<file path="config.mk">
export PLATFORM = asap7
export DESIGN_NAME = ase_wrrsp_gen_flat
export DESIGN_NICKNAME = d
export VERILOG_FILES = /design/src/rtl/ase_wrrsp_if.sv /design/src/rtl/ase_wrrsp_gen.sv /design/src/flat_wrapper.sv
export SDC_FILE = /design/constraint.sdc
export NUM_CORES = 1
export LEC_CHECK = 0
export ABC_AREA = 1
export ABC_CLOCK_PERIOD_IN_PS = 870
export BUFFER_PORTS_ARGS = -buffer_cell BUFx2_ASAP7_75t_R
export CORE_MARGIN = 1.5
export CORE_UTILIZATION = 50
export CORNER = WC
export DETAILED_ROUTE_END_ITERATION = 12
export PLACE_DENSITY = 0.72
export SLEW_MARGIN = 30
export SYNTH_ARGS = -nofsm -noshare
export SYNTH_HDL_FRONTEND = slang
export SYNTH_SLANG_ARGS = --single-unit
</file>
<file path="constraint.sdc">
# times in ps, capacitances in fF
create_clock -name clk -period 870 [get_ports clk]
set_clock_uncertainty 20 [all_clocks]
set_input_delay 217.5 -clock clk [delete_from_list [all_inputs] [get_ports clk]]
set_output_delay 217.5 -clock clk [all_outputs]
set_load 10 [all_outputs]
</file>
<file path="src/rtl/ase_wrrsp_if.sv">
// ============================================================================
// Module : ase_wrrsp_if
// Brief  : C1 write request / response bundle between AFU and responder
// Rev    : 1.0  initial release
// ============================================================================
`default_nettype none

interface ase_wrrsp_if #(
  parameter int DEPTH_LOG2 = 3
) ();
  logic                  wr_valid;
  logic [79:0]           wr_hdr;
  logic                  wr_almfull;
  logic                  rsp_valid;
  logic [27:0]           rsp_hdr;
  logic [DEPTH_LOG2:0]   occupancy;
  logic                  err_proto;
  logic                  err_ovf;

  modport master (
    output wr_valid, wr_hdr,
    input  wr_almfull, rsp_valid, rsp_hdr, occupancy, err_proto, err_ovf
  );

  modport slave (
    input  wr_valid, wr_hdr,
    output wr_almfull, rsp_valid, rsp_hdr, occupancy, err_proto, err_ovf
  );
endinterface

`default_nettype wire

</file>
<file path="src/rtl/ase_wrrsp_gen.sv">
// ============================================================================
// Module : ase_wrrsp_gen
// Brief  : CCI-P C1 write/fence responder with MCL tracking and latency FIFO
// Rev    : 1.0  initial release
// ============================================================================
`default_nettype none

module ase_wrrsp_gen #(
  parameter int         DEPTH_LOG2    = 3,
  parameter int         ALMFULL_SLACK = 2,
  parameter int         MIN_LAT       = 4,
  parameter bit         PACK_MCL      = 1'b1,
  parameter logic [1:0] VA_MAP        = 2'b01
) (
  input  logic          clk,
  input  logic          rst_n,
  ase_wrrsp_if.slave    bus
);

  localparam int                  c_depth       = 1 << DEPTH_LOG2;
  localparam logic [DEPTH_LOG2:0] c_full_cnt    = (DEPTH_LOG2+1)'(c_depth);
  localparam logic [DEPTH_LOG2:0] c_almfull_cnt = (DEPTH_LOG2+1)'(c_depth - ALMFULL_SLACK);
  localparam logic [8:0]          c_min_lat     = 9'(MIN_LAT);
  localparam logic [3:0]          c_rt_wrline_i = 4'd3;
  localparam logic [3:0]          c_rt_wrline_m = 4'd4;
  localparam logic [3:0]          c_rt_wrfence  = 4'd6;
  localparam logic [3:0]          c_rsp_wr      = 4'd2;
  localparam logic [3:0]          c_rsp_fence   = 4'd4;
  localparam logic [1:0]          c_vc_va       = 2'd0;
  localparam logic [0:0]          c_st_idle     = 1'b0;
  localparam logic [0:0]          c_st_inpkt    = 1'b1;

  // Request header fields
  wire [15:0] w_mdata   = bus.wr_hdr[15:0];
  wire [1:0]  w_addr_lo = bus.wr_hdr[17:16];
  wire [3:0]  w_rtype   = bus.wr_hdr[67:64];
  wire [1:0]  w_len     = bus.wr_hdr[69:68];
  wire        w_sop     = bus.wr_hdr[71];
  wire [1:0]  w_vc      = bus.wr_hdr[73:72];
  wire        w_unused_hdr = ^{bus.wr_hdr[79:74], bus.wr_hdr[70], bus.wr_hdr[63:18]};

  wire w_is_wr    = (w_rtype == c_rt_wrline_i) || (w_rtype == c_rt_wrline_m);
  wire w_is_fence = (w_rtype == c_rt_wrfence);
  wire w_misalign = ((w_len == 2'd1) && w_addr_lo[0]) || ((w_len == 2'd3) && (w_addr_lo != 2'd0));

  function automatic logic [1:0] f_vc_used(input logic [1:0] vc);
    return (vc == c_vc_va) ? VA_MAP : vc;
  endfunction

  logic [0:0]            r_state, w_state_nxt;
  logic [1:0]            r_beat, r_len, r_vc;
  logic [15:0]           r_mdata;
  logic [8:0]            r_timer;
  logic [DEPTH_LOG2-1:0] r_wr_ptr, r_rd_ptr;
  logic [DEPTH_LOG2:0]   r_count;
  logic [36:0]           r_mem [c_depth];
  logic                  r_rsp_valid, r_err_proto, r_err_ovf;
  logic [27:0]           r_rsp_hdr;

  logic w_viol, w_fence, w_single, w_start, w_mid, w_done;
  logic w_push, w_push_ok, w_pop, w_full;
  logic [27:0] w_push_hdr;
  logic [3:0]  w_o_rtype;
  logic [15:0] w_o_mdata;
  logic [1:0]  w_o_clnum, w_o_vc;
  logic        w_o_fmt;

  // MCL tracker: state register
  always_ff @(posedge clk or negedge rst_n) begin
    if (!rst_n) begin
      r_state <= c_st_idle;
      r_beat  <= 2'd0;
      r_len   <= 2'd0;
      r_vc    <= 2'd0;
      r_mdata <= 16'd0;
    end else begin
      r_state <= w_state_nxt;
      if (w_start) begin
        r_beat  <= 2'd1;
        r_len   <= w_len;
        r_vc    <= w_vc;
        r_mdata <= w_mdata;
      end else if (w_mid && !w_done) begin
        r_beat  <= r_beat + 2'd1;
      end
    end
  end

  // MCL tracker: next-state and beat classification
  always_comb begin
    w_state_nxt = r_state;
    w_viol      = 1'b0;
    w_fence     = 1'b0;
    w_single    = 1'b0;
    w_start     = 1'b0;
    w_mid       = 1'b0;
    w_done      = 1'b0;
    if (bus.wr_valid) begin
      case (r_state)
        c_st_idle: begin
          if (w_is_fence)                                             w_fence = 1'b1;
          else if (!w_is_wr || !w_sop || (w_len == 2'd2) || w_misalign) w_viol  = 1'b1;
          else if (w_len == 2'd0)                                     w_single = 1'b1;
          else begin
            w_start     = 1'b1;
            w_state_nxt = c_st_inpkt;
          end
        end
        default: begin
          if (!w_is_wr || w_sop || (w_len != r_len)) begin
            w_viol      = 1'b1;
            w_state_nxt = c_st_idle;
          end else begin
            w_mid = 1'b1;
            if (r_beat == r_len) begin
              w_done      = 1'b1;
              w_state_nxt = c_st_idle;
            end
          end
        end
      endcase
    end
  end

  // MCL tracker: response entry generation
  always_comb begin
    w_push    = 1'b0;
    w_o_rtype = c_rsp_wr;
    w_o_mdata = r_mdata;
    w_o_clnum = 2'd0;
    w_o_vc    = r_vc;
    w_o_fmt   = 1'b0;
    if (w_fence || w_single || (!PACK_MCL && w_start)) begin
      w_push    = 1'b1;
      w_o_rtype = w_fence ? c_rsp_fence : c_rsp_wr;
      w_o_mdata = w_mdata;
      w_o_vc    = w_vc;
    end else if (!PACK_MCL && w_mid) begin
      w_push    = 1'b1;
      w_o_clnum = r_beat;
    end else if (PACK_MCL && w_done) begin
      w_push    = 1'b1;
      w_o_clnum = r_len;
      w_o_fmt   = 1'b1;
    end
    w_push_hdr = {f_vc_used(w_o_vc), 1'b0, 1'b0, w_o_fmt, 1'b0, w_o_clnum, w_o_rtype, w_o_mdata};
  end

  // Latency FIFO: head pops once its age modulo 512 reaches MIN_LAT
  wire [36:0] w_head = r_mem[r_rd_ptr];
  wire [8:0]  w_age  = r_timer - w_head[36:28];

  assign w_full    = (r_count == c_full_cnt);
  assign w_pop     = (r_count != '0) && (w_age >= c_min_lat);
  assign w_push_ok = w_push && (!w_full || w_pop);

  always_ff @(posedge clk) begin
    if (w_push_ok) r_mem[r_wr_ptr] <= {r_timer, w_push_hdr};
  end

  always_ff @(posedge clk or negedge rst_n) begin
    if (!rst_n) begin
      r_timer     <= 9'd0;
      r_wr_ptr    <= '0;
      r_rd_ptr    <= '0;
      r_count     <= '0;
      r_rsp_valid <= 1'b0;
      r_rsp_hdr   <= 28'd0;
      r_err_proto <= 1'b0;
      r_err_ovf   <= 1'b0;
    end else begin
      r_timer     <= r_timer + 9'd1;
      r_rsp_valid <= w_pop;
      r_rsp_hdr   <= w_pop ? w_head[27:0] : 28'd0;
      if (w_push_ok) r_wr_ptr <= r_wr_ptr + 1'b1;
      if (w_pop)     r_rd_ptr <= r_rd_ptr + 1'b1;
      if (w_push_ok && !w_pop)      r_count <= r_count + 1'b1;
      else if (!w_push_ok && w_pop) r_count <= r_count - 1'b1;
      if (w_viol)                   r_err_proto <= 1'b1;
      if (w_push && !w_push_ok)     r_err_ovf   <= 1'b1;
    end
  end

  assign bus.wr_almfull = (r_count >= c_almfull_cnt);
  assign bus.rsp_valid  = r_rsp_valid;
  assign bus.rsp_hdr    = r_rsp_hdr;
  assign bus.occupancy  = r_count;
  assign bus.err_proto  = r_err_proto;
  assign bus.err_ovf    = r_err_ovf;

endmodule

`default_nettype wire
</file>
<file path="src/flat_wrapper.sv">
// flat-port wrapper written by rule: the top's interface ports become plain ports
module ase_wrrsp_gen_flat 
#(
  parameter int         DEPTH_LOG2    = 3,
  parameter int         ALMFULL_SLACK = 2,
  parameter int         MIN_LAT       = 4,
  parameter bit         PACK_MCL      = 1'b1,
  parameter logic [1:0] VA_MAP        = 2'b01
)
  (clk, rst_n, bus_wr_valid, bus_wr_hdr, bus_wr_almfull, bus_rsp_valid, bus_rsp_hdr, bus_occupancy, bus_err_proto, bus_err_ovf);
  ase_wrrsp_if #(.DEPTH_LOG2(DEPTH_LOG2)) bus_i ();
  input  logic clk;
  input  logic rst_n;
  input wire logic [$bits(bus_i.wr_valid)-1:0] bus_wr_valid;
  input wire logic [$bits(bus_i.wr_hdr)-1:0] bus_wr_hdr;
  output wire logic [$bits(bus_i.wr_almfull)-1:0] bus_wr_almfull;
  output wire logic [$bits(bus_i.rsp_valid)-1:0] bus_rsp_valid;
  output wire logic [$bits(bus_i.rsp_hdr)-1:0] bus_rsp_hdr;
  output wire logic [$bits(bus_i.occupancy)-1:0] bus_occupancy;
  output wire logic [$bits(bus_i.err_proto)-1:0] bus_err_proto;
  output wire logic [$bits(bus_i.err_ovf)-1:0] bus_err_ovf;
  assign bus_i.wr_valid = bus_wr_valid;
  assign bus_i.wr_hdr = bus_wr_hdr;
  assign bus_wr_almfull = bus_i.wr_almfull;
  assign bus_rsp_valid = bus_i.rsp_valid;
  assign bus_rsp_hdr = bus_i.rsp_hdr;
  assign bus_occupancy = bus_i.occupancy;
  assign bus_err_proto = bus_i.err_proto;
  assign bus_err_ovf = bus_i.err_ovf;
  ase_wrrsp_gen #(.DEPTH_LOG2(DEPTH_LOG2), .ALMFULL_SLACK(ALMFULL_SLACK), .MIN_LAT(MIN_LAT), .PACK_MCL(PACK_MCL), .VA_MAP(VA_MAP)) u_core (.clk(clk), .rst_n(rst_n), .bus(bus_i));
endmodule
</file>
==> metrics.md, run 1 <==
| Metric | Value |
|---|---|
| Status | `finished clean` |
| Max FO, Critical Path | `26` |
| Nets@finish | `2187` |
| Leak pwr | `3310 nW` |
| Layout cell share with drive strength beyond 1 | `17.0%` |
| Cell Area, Placed | `268 um^2` |
| Slew Viols, Final | `0` |
| Synth Flop Type | `DFFHQNx1` |
| Initial cell density of the core | `50.5%` |
| Layout Cells excl Fill | `2283` |
| H-Tree Depth | `1` |
| Root buf cell | `BUFx8` |
| Vias in the first global route | `15474` |
| Cell area after synthesis | `255 um^2` |
| #FFs+latches synth | `324` |
| Die span in x | `25.6 um` |
| M2 Wirelength | `2.07 mm` |
| Post-synthesis sequential area ratio | `39.3%` |
| Core footprint | `506 um^2` |
| Row count | `83` |
| Critical Path Start Type | `register` |
| # hold bufs at CTS | `0` |
| Reg clk slew, reported paths | `23 ps` |
| Share of the synthesized area in the top cell type | `29.2%` |
| CP Class | `reg2reg` |
| Filler Cell Count | `2477` |
| CP required | `944 ps` |
| Top Ports | `119` |
| Multi-input logic area | `132 um^2` |
| Clk pwr share | `14.5%` |
| Setup_tns | `0 ps` |
| CTS Buf Count | `20` |
| Tcrit/Tclk final | `98.6%` |
| Slew HR | `33.6%` |
| Routed WL | `5.38 mm` |
| CTS tree | `built` |
| Register area | `100 um^2` |
| Drt pass-1 iters | `4` |
| Hold_ws | `54.2 ps` |
| Post-synth ARST share | `21.0%` |
| Port bufs | `60` |
| Combinational Power Share | `51.2%` |
| Clock buffer depth | `3` |
| Post-DP HPWL | `3.46 mm` |
| Die area | `655 um^2` |
| Placed cell count | `2185` |
| DR WL/cell | `2.36 um` |
| Insertion delay of the later-clocked pin in the worst-skew pair | `135 ps` |
| Synth warn | `1` |
| Final Hold Vio Count | `0` |
| Avg Vias per Cell | `7.51` |
| Total GRT Usage | `9.59%` |
| Reg power frac | `34.3%` |
| Cell area power density | `6670 nW/um^2` |
| First-pass GRT wire length | `8.21 mm` |
| Worst Setup SP | `u_core.r_rd_ptr[0]$_DFFE_PN0P_` |
| P_sw | `0.000784 W` |
| DR DRC count | `0` |
| Highest Clock Rate | `1170 MHz` |
| Pin count of the biggest net entering global routing | `47` |
| Post-route cell area | `287 um^2` |
| Synthesized netlist cell count | `1933` |
| Synth Area per Inst | `0.132 um^2` |
| Reg-to-reg critical path startpoint | `u_core.r_rd_ptr[0]$_DFFE_PN0P_` |
| Final setup vio count | `0` |
| Synth area leaders | `DFFHQNx1, NAND3x1, AO21x1, DFFASRHQNx1, OAI21x1` |
| Max cap viols | `0` |
| Routability Congestion | `0.562` |
| Top post-synthesis cells by count | `AO21x1, DFFHQNx1, INVx1` |
| CTS Sinks | `324` |
| Cell taking the most area after synthesis | `DFFHQNx1` |
| Worst-Margin Slew | `212 ps` |
| DR iter-0 viols | `346` |
| RSZ-0062 raised after global routing | `yes` |
| Sw Ratio | `41.0%` |
| Area grow syn2layout | `12.3%` |
| Hold Crit Class | `reg2reg` |
| VDD IR max | `2.82 mV` |
| Die height | `25.6 um` |
| Int Pwr | `0.00112 W` |
| Vias | `17134` |
| Cell variety after synth | `39` |
| Setup crit end kind | `register` |
| Antenna cells | `0` |
| Min-delay src | `u_core.r_mem[7][30]$_DFFE_PP_` |
| Arr. time, crit path | `932 ps` |
| Antenna viol nets, final | `0` |
| M4 wire length | `509 um` |
| Grt total ovfl | `0` |
| Wire length on M3 | `2.72 mm` |
| Fin crit period | `858 ps` |
| Top-count cell post-synth | `AO21x1` |
worst paths after layout:
check	end	depth (start not counted)	slack, ps
min in group asynchronous	u_core.r_timer[5]$_DFF_PN0_	1	61
setup / recovery	u_core.bus.occupancy[2]$_DFFE_PN0P_	22	12
setup reg to reg	u_core.bus.occupancy[2]$_DFFE_PN0P_	22	12
max in group asynchronous	u_core.r_mdata[3]$_DFFE_PN0P_	3	605
hold reg to reg	u_core.r_mem[7][30]$_DFFE_PP_	1	54
hold / removal	u_core.r_mem[7][30]$_DFFE_PP_	1	54
metrics by stage:
stage	setup WS [ps]	util (%)	power, W
3_5_place_dp	-16.8	52.9	0.00161
5_1_grt	-19.3	56.7	0.00198
3_3_place_gp	-10.3	52.6	0.00158
6_report	12.3	56.7	0.00191
2_1_floorplan	0.611	-	0.00146
4_1_cts	2.85	54.8	0.00188
final cells by class:
cell class | instances | area share, %
timing repair buffer | 229 | 9.12
tie | 73 | 1.11
multi-input combinational | 1216 | 46.2
clock buffer | 28 | 2.67
clock inverter | 8 | 0.483
sequential | 324 | 35.0
inverter | 239 | 3.71
tap | 166 | 1.69
per-layer routing:
layer | part of all wire [%] | global-route usage (%) | vias to the layer above
M6 | 0 | 0 | 0
M4 | 9.5 | 1.57 | 56
M2 | 39 | 23.6 | 9595
M3 | 51 | 20.2 | 869
M1 | - | - | 6614
M5 | 1.4 | 1.03 | 0
M7 | 0 | 0 | -
timing repair:
item / 4_1_cts / 5_1_grt
setup endpoints to repair: 151 / 241
setup buffers: 7 / 38
pin swaps: 1 / 33
resized for setup: 2 / 83
gates cloned: 0 / 9
power groups by stage:
stage	clock network [W]	logic (W)	registers, W
after detailed placement	0	0.000940	0.000667
after floorplan	0	0.000805	0.000655
after global routing	0.000289	0.00102	0.000663
after CTS	0.000279	0.000948	0.000655
after global placement	0	0.000916	0.000664
final	0.000278	0.000980	0.000655
cell usage in the layout, fill, tap and decap left out, types with 20 or more instances in the layout:
master	n
AO21x1	305
DFFHQNx1	256
INVx1	234
OAI21x1	174
NAND3x1	168
NOR2x1	155
BUFx2	124
NAND2x1	123
AOI21x1	72
DFFASRHQNx1	68
TIEHIx1	68
OR3x1	55
AOI22x1	46
BUFx6f	45
BUFx3	24
XOR2x2	23
BUFx12f	23
OA21x2	22
AND2x2	20
state kept, by name, indices dropped and copies added (netlist names), 2 cells and up:
name	cells
u_core.r_mem	256
u_core.r_wr_ptr	3
u_core.bus.rsp_hdr	23
u_core.r_beat	2
u_core.r_vc	2
u_core.r_mdata	16
u_core.r_timer	9
u_core.bus.occupancy	4
u_core.r_len	2
u_core.r_rd_ptr	3
cells by family (layout without fill, tap and decap cells):
kind of cell	count (synthesis)	count (layout)	share of synthesized area (%)
AOI/OAI and AO/OA	627	627	25.7
xor gates and xnor gates	28	28	1.76
adders and majority gates	2	2	0.131
buffers and inverters	391	504	8.93
DFF	324	324	39.3
other	2	73	0.0343
and+or+nand+nor	559	559	24.1
critical path, cell delays in order, from the launching register on:
cell,delay (ps)
DFFASRHQNx1,111
BUFx6f,49
BUFx12f,35
OR2x2,44
AOI21x1,20
OAI21x1,22
AOI21x1,39
INVx1,24
AOI21x1,32
OAI21x1,30
XOR2x2,56
NOR2x1,19
NAND2x1,21
NOR2x1,25
NAND2x2,23
OAI21x1,24
BUFx6f,34
NOR2x2,20
FAx1,30
XNOR2x2,56
BUFx2,30
NOR2x1,18
OAI22x1,22
Note: power is estimated with default switching activity, not from simulation.
==> run 2, diff against run 1 <==
Settings changed: CORE_UTILIZATION 50 to 43, PLACE_DENSITY 0.72 to unset.
==> metrics.md, run 2 (synthesis results as in run 1) <==
| Metric | Value |
|---|---|
| Status | `finished clean` |
| DR iter-0 viols | `259` |
| First-pass GRT wire length | `8.41 mm` |
| Drt pass-1 iters | `3` |
| Row count | `89` |
| Largest Register | `u_core.r_mem` |
| Fin crit period | `852 ps` |
| Root buf cell | `BUFx8` |
| Nets@finish | `2198` |
| # hold bufs at CTS | `0` |
| Post-route cell area | `288 um^2` |
| Initial cell density of the core | `43.7%` |
| Cell Area, Placed | `269 um^2` |
| Post-DP HPWL | `3.56 mm` |
| Grt total ovfl | `0` |
| Avg Vias per Cell | `7.47` |
| Antenna cells | `0` |
| Routed WL | `5.62 mm` |
| Slew HR | `33.6%` |
| RSZ-0062 raised after global routing | `yes` |
| Total GRT Usage | `8.53%` |
| Arr. time, crit path | `953 ps` |
| Vias | `17237` |
| Die span in x | `27.4 um` |
| Combinational Power Share | `51.8%` |
| CP Class | `reg2reg` |
| Reg clk slew, reported paths | `23 ps` |
| Setup_tns | `0 ps` |
| Clock buffer depth | `3` |
| Cell Chain, Critical Path | `BUFx6f, INVx8, BUFx4f, OR3x1, NAND3x1, NAND2x1, XOR2x2, NOR2x1, AOI21x1, OAI21x1, XOR2x2, NOR2x1, NAND2x2, OAI21x1, BUFx6f, BUFx6f, NOR2x2, BUFx6f, BUFx12f, NOR2x1, AO21x1` |
| Leak pwr | `3370 nW` |
| Setup crit end kind | `register` |
| Worst path slowest cell | `DFFASRHQNx1` |
| Final setup vio count | `0` |
| Slew Viols, Final | `0` |
| CP max stage delay | `94 ps` |
| Int Pwr | `0.00114 W` |
| Max cap viols | `0` |
| Top delay family on crit path | `buffers and inverters` |
| Die area | `749 um^2` |
| Insertion delay of the later-clocked pin in the worst-skew pair | `131 ps` |
| Core footprint | `584 um^2` |
| Max FFs per register | `256` |
| CP bufs+invs | `7` |
| Antenna viol nets, final | `0` |
| Port bufs | `60` |
| Commonest non-fill, non-tap cell in the layout | `AO21x1` |
| Pin count of the biggest net entering global routing | `73` |
| CTS Buf Count | `20` |
| Die height | `27.4 um` |
| Vias in the first global route | `15356` |
| Highest Clock Rate | `1170 MHz` |
| Final Hold Vio Count | `0` |
| Cell mode on critical path | `BUFx6f` |
| Max FO, Critical Path | `10` |
| CP required | `971 ps` |
| Cell area power density | `6680 nW/um^2` |
| Sw Ratio | `40.7%` |
| Most frequent cells in the layout | `AO21x1, DFFHQNx1, INVx1, OAI21x1, NAND3x1` |
| Tcrit/Tclk final | `97.9%` |
| H-Tree Depth | `1` |
| DR WL/cell | `2.44 um` |
| Critical Path Start Type | `register` |
| CTS Sinks | `324` |
| Reg power frac | `34.0%` |
| Hold Crit Class | `reg2reg` |
| Top Ports | `119` |
| Area grow syn2layout | `12.8%` |
| Layout cell share with drive strength beyond 1 | `17.4%` |
| Worst-Margin Slew | `213 ps` |
| DR DRC count | `0` |
| P_sw | `0.000782 W` |
| VDD IR max | `3.05 mV` |
| Clk pwr share | `14.2%` |
| Routability Congestion | `0.547` |
| CTS tree | `built` |
## run 2: timing repair
action	in CTS	in global routing
pin swaps	0	32
setup buffers	0	23
resized for setup	3	88
gates cloned	0	13
endpoints found under the setup margin	57	255
## run 2: final cells by class
cell class / instances / area (um^2)
clock buffers: 33 / 7.96
clock inverters: 3 / 0.219
fillers: 2932 / 296
inverters: 239 / 10.6
multi-input cells: 1216 / 132
flip-flops and latches: 324 / 100
well taps: 178 / 5.19
tie cells: 73 / 3.19
repair buffers: 240 / 28.1
## run 2: power by group through the flow
stage	clock network (W)	registers, W	logic (W)
after floorplan	0	0.000655	0.000805
after global placement	0	0.000664	0.000925
after detailed placement	0	0.000667	0.000942
after CTS	0.000276	0.000655	0.000945
after global routing	0.000286	0.000663	0.00104
final	0.000272	0.000654	0.000997
## run 2: path summary, 6_finish.rpt
check                                               start                                to  slack (ps)  cells after the start
max                        u_core.r_rd_ptr[0]$_DFFE_PN0P_     u_core.r_mem[3][22]$_DFFE_PP_          18                     21
min                         u_core.r_mem[5][20]$_DFFE_PP_     u_core.r_mem[5][20]$_DFFE_PP_          55                      1
max reg2reg                u_core.r_rd_ptr[0]$_DFFE_PN0P_     u_core.r_mem[3][22]$_DFFE_PP_          18                     21
min reg2reg                 u_core.r_mem[5][20]$_DFFE_PP_     u_core.r_mem[5][20]$_DFFE_PP_          55                      1
max in group asynchronous                           rst_n    u_core.r_mdata[12]$_DFFE_PN0P_         603                      3
min in group asynchronous                           rst_n  u_core.bus.rsp_hdr[26]$_DFF_PN0_          65                      1
## run 2: metal layers
| layer | track usage, % | vias to the layer above | share of wire [%] | wire, um |
|---|---|---|---|---|
| M4 | 1.31 | 61 | 7.4 | 418 |
| M7 | 0 | - | 0 | 0 |
| M1 | - | 6636 | - | - |
| M2 | 21.5 | 9780 | 43 | 2390 |
| M5 | 1.01 | 0 | 1.3 | 73 |
| M3 | 17.4 | 760 | 49 | 2740 |
| M6 | 0 | 0 | 0 | 0 |
## run 2: stage by stage
stage	hold WS (ps)	instances	total power, W	util, %	setup slack, ps
detailed placement	55.3	2222	0.00161	46.1	-4.37
global route	57.3	2306	0.00199	49.3	-13.7
floorplan	52.5	2004	0.00146	-	0.611
global placement	54.3	2218	0.00159	46.0	-1.52
CTS	55.5	2258	0.00188	47.5	0.759
finish	54.9	2306	0.00192	49.3	18.2
==> run 3, diff against run 2 <==
--- a/config.mk
+++ b/config.mk
@@ -12,4 +12,5 @@
 export CORE_UTILIZATION = 43
 export CORNER = WC
+export CTS_CLUSTER_DIAMETER = 15
 export DETAILED_ROUTE_END_ITERATION = 12
 export SLEW_MARGIN = 30
==> constraint.sdc (replaced) <==
# times in ps, capacitances in fF
create_clock -name clk -period 870 [get_ports clk]
set_clock_uncertainty 20 [all_clocks]
set_input_delay 87 -clock clk [delete_from_list [all_inputs] [get_ports clk]]
set_output_delay 87 -clock clk [all_outputs]
set_load 10 [all_outputs]
==> metrics.md, run 3 (synthesis results as in run 1) <==
| Metric | Value |
|---|---|
| Max FFs per register | `256` |
| Vias | `17435` |
| Cell area power density | `6600 nW/um^2` |
| Clock buffer depth | `3` |
| Layout cell share with drive strength beyond 1 | `19.5%` |
| Reg clk slew, reported paths | `23 ps` |
| Initial cell density of the core | `43.7%` |
| Vias in the first global route | `15784` |
| Post-DP HPWL | `3.65 mm` |
| Min-delay src | `bus_wr_valid` |
| Max cap viols | `0` |
| Final Hold Vio Count | `0` |
| Setup_tns | `0 ps` |
| Final setup vio count | `0` |
| Core footprint | `584 um^2` |
| First-pass GRT wire length | `8.50 mm` |
| Hold Path Sink | `u_core.r_state$_DFFE_PN0P_` |
| CTS Sinks | `324` |
| Nets@finish | `2242` |
| Leak pwr | `3440 nW` |
| Row count | `89` |
| RSZ-0062 raised after global routing | `yes` |
| VDD IR max | `3.03 mV` |
| Die area | `749 um^2` |
| Avg Vias per Cell | `7.42` |
| Worst-Margin Slew | `204 ps` |
| Antenna cells | `0` |
| Routed WL | `5.61 mm` |
| Max FO, Critical Path | `8` |
| CP Class | `reg2reg` |
| Total GRT Usage | `8.61%` |
| DR iter-0 viols | `309` |
| Routability Congestion | `0.549` |
| Fin crit period | `860 ps` |
| Commonest non-fill, non-tap cell in the layout | `AO21x1` |
| Arr. time, crit path | `942 ps` |
| DR WL/cell | `2.39 um` |
| Grt total ovfl | `0` |
| Slew HR | `36.4%` |
| Reg2reg path depth | `21` |
| Root buf cell | `BUFx8` |
| Reg-to-reg critical path startpoint | `u_core.r_rd_ptr[0]$_DFFE_PN0P_` |
| DR DRC count | `0` |
| Pin count of the biggest net entering global routing | `70` |
| Worst hold stages | `3` |
| Antenna viol nets, final | `0` |
| Slew Viols, Final | `0` |
| Cell Area, Placed | `269 um^2` |
| R2R setup slack | `10 ps` |
| Highest Clock Rate | `1160 MHz` |
| Post-route cell area | `293 um^2` |
| Largest Register | `u_core.r_mem` |
| Drt pass-1 iters | `4` |
| Port bufs | `60` |
| Capture point of the worst reg-to-reg path | `u_core.r_mem[4][4]$_DFFE_PP_` |
| CTS tree | `built` |
| Hold Crit Class | `in2reg` |
| Die height | `27.4 um` |
| Status | `finished clean` |
| Filler Cell Count | `2890` |
| Setup crit end kind | `register` |
| Area grow syn2layout | `14.7%` |
| Insertion delay of the later-clocked pin in the worst-skew pair | `136 ps` |
| Most frequent cells in the layout | `AO21x1, DFFHQNx1, INVx1, BUFx2, OAI21x1` |
| Critical Path Start Type | `register` |
| Tcrit/Tclk final | `98.8%` |
| Die span in x | `27.4 um` |
| CTS Buf Count | `20` |
| H-Tree Depth | `1` |
| CP required | `952 ps` |
| Top Ports | `119` |
## run 3: cell types whose count changed in the layout (fill, tap and decap cells not counted), sizes merged
cell / before / now
BUF: 273 / 315
CKINVDC: 0 / 1
INV: 242 / 243
## run 3: final cells by class
class / instances / area, um^2 / share of cell area, %
clock buffers: 31 / 8.27 / 2.82
repair buffers: 284 / 31.2 / 10.7
clock inverters: 5 / 0.671 / 0.229
multi-input cells: 1216 / 133 / 45.5
tie cells: 73 / 3.19 / 1.09
inverters: 239 / 10.6 / 3.64
well taps: 178 / 5.19 / 1.77
flip-flops and latches: 324 / 100 / 34.3
## run 3: worst max-delay path, cell delays in order, from the launching register on
cell,delay (ps)
DFFASRHQNx1,99
BUFx6f,48
BUFx6f,34
NOR2x2,33
BUFx6f,37
AOI21x1,15
NAND3x1,33
NAND2x1,24
XOR2x2,62
NOR2x2,21
AOI21x1,23
OAI21x1,23
XOR2x2,44
NOR2x1,25
NAND2x2,19
OAI21x1,37
BUFx6f,45
NOR2x2,40
BUFx12f,47
BUFx12f,33
AO21x1,36
NAND2x1,17
## run 3: power by group
group	leakage (nW)	total, W	switching (W)	internal [W]
Sequential	1020	0.000655	0.0000829	0.000571
Clock	184	0.000284	0.000125	0.000159
Combinational	2240	0.000994	0.000578	0.000414
## run 3: how the worst max path moves through the flow
stage | endpoint | cells past startpoint | startpoint | slack (ps)
floorplan | u_core.bus.occupancy[2]$_DFFE_PN0P_ | 21 | u_core.r_rd_ptr[0]$_DFFE_PN0P_ | 0.5
global placement | u_core.r_mem[3][17]$_DFFE_PP_ | 22 | u_core.r_rd_ptr[0]$_DFFE_PN0P_ | -17
detailed placement | u_core.r_mem[3][17]$_DFFE_PP_ | 22 | u_core.r_rd_ptr[0]$_DFFE_PN0P_ | -22
CTS | u_core.r_mem[4][9]$_DFFE_PP_ | 23 | u_core.r_rd_ptr[0]$_DFFE_PN0P_ | -3
global route | u_core.r_mem[3][32]$_DFFE_PP_ | 23 | u_core.r_rd_ptr[0]$_DFFE_PN0P_ | -20
finish | u_core.r_mem[4][4]$_DFFE_PP_ | 21 | u_core.r_rd_ptr[0]$_DFFE_PN0P_ | 10
## run 3: repair_timing
item | CTS | global route
endpoints found under the hold margin | 59 | 2
resized for setup | 13 | 104
pin swaps | 3 | 30
cloned | 1 | 12
endpoints found under the setup margin | 101 | 261
hold buffers | 43 | 1
setup buffers | 10 | 34
## run 3: through the flow
step           utilization, %  cells  hold slack (ps)  setup slack, ps  power, W
5_1_grt                  50.1   2350             3.18            -19.7   0.00200
3_5_place_dp             46.1   2213             55.2            -22.3   0.00162
2_1_floorplan               -   2004             38.8            0.535   0.00146
3_3_place_gp             45.7   2203             54.2            -16.7   0.00159
4_1_cts                  48.4   2303            0.942            -2.54   0.00190
6_report                 50.1   2350             8.46             10.1   0.00193
## run 3: layer usage
metal,vias up,wire [um],global-route usage (%)
M1,6720,-,-
M2,9883,2360,21.7
M3,757,2730,17.6
M4,75,434,1.40
M5,0,80,0.930
M6,0,0,0
M7,-,0,0
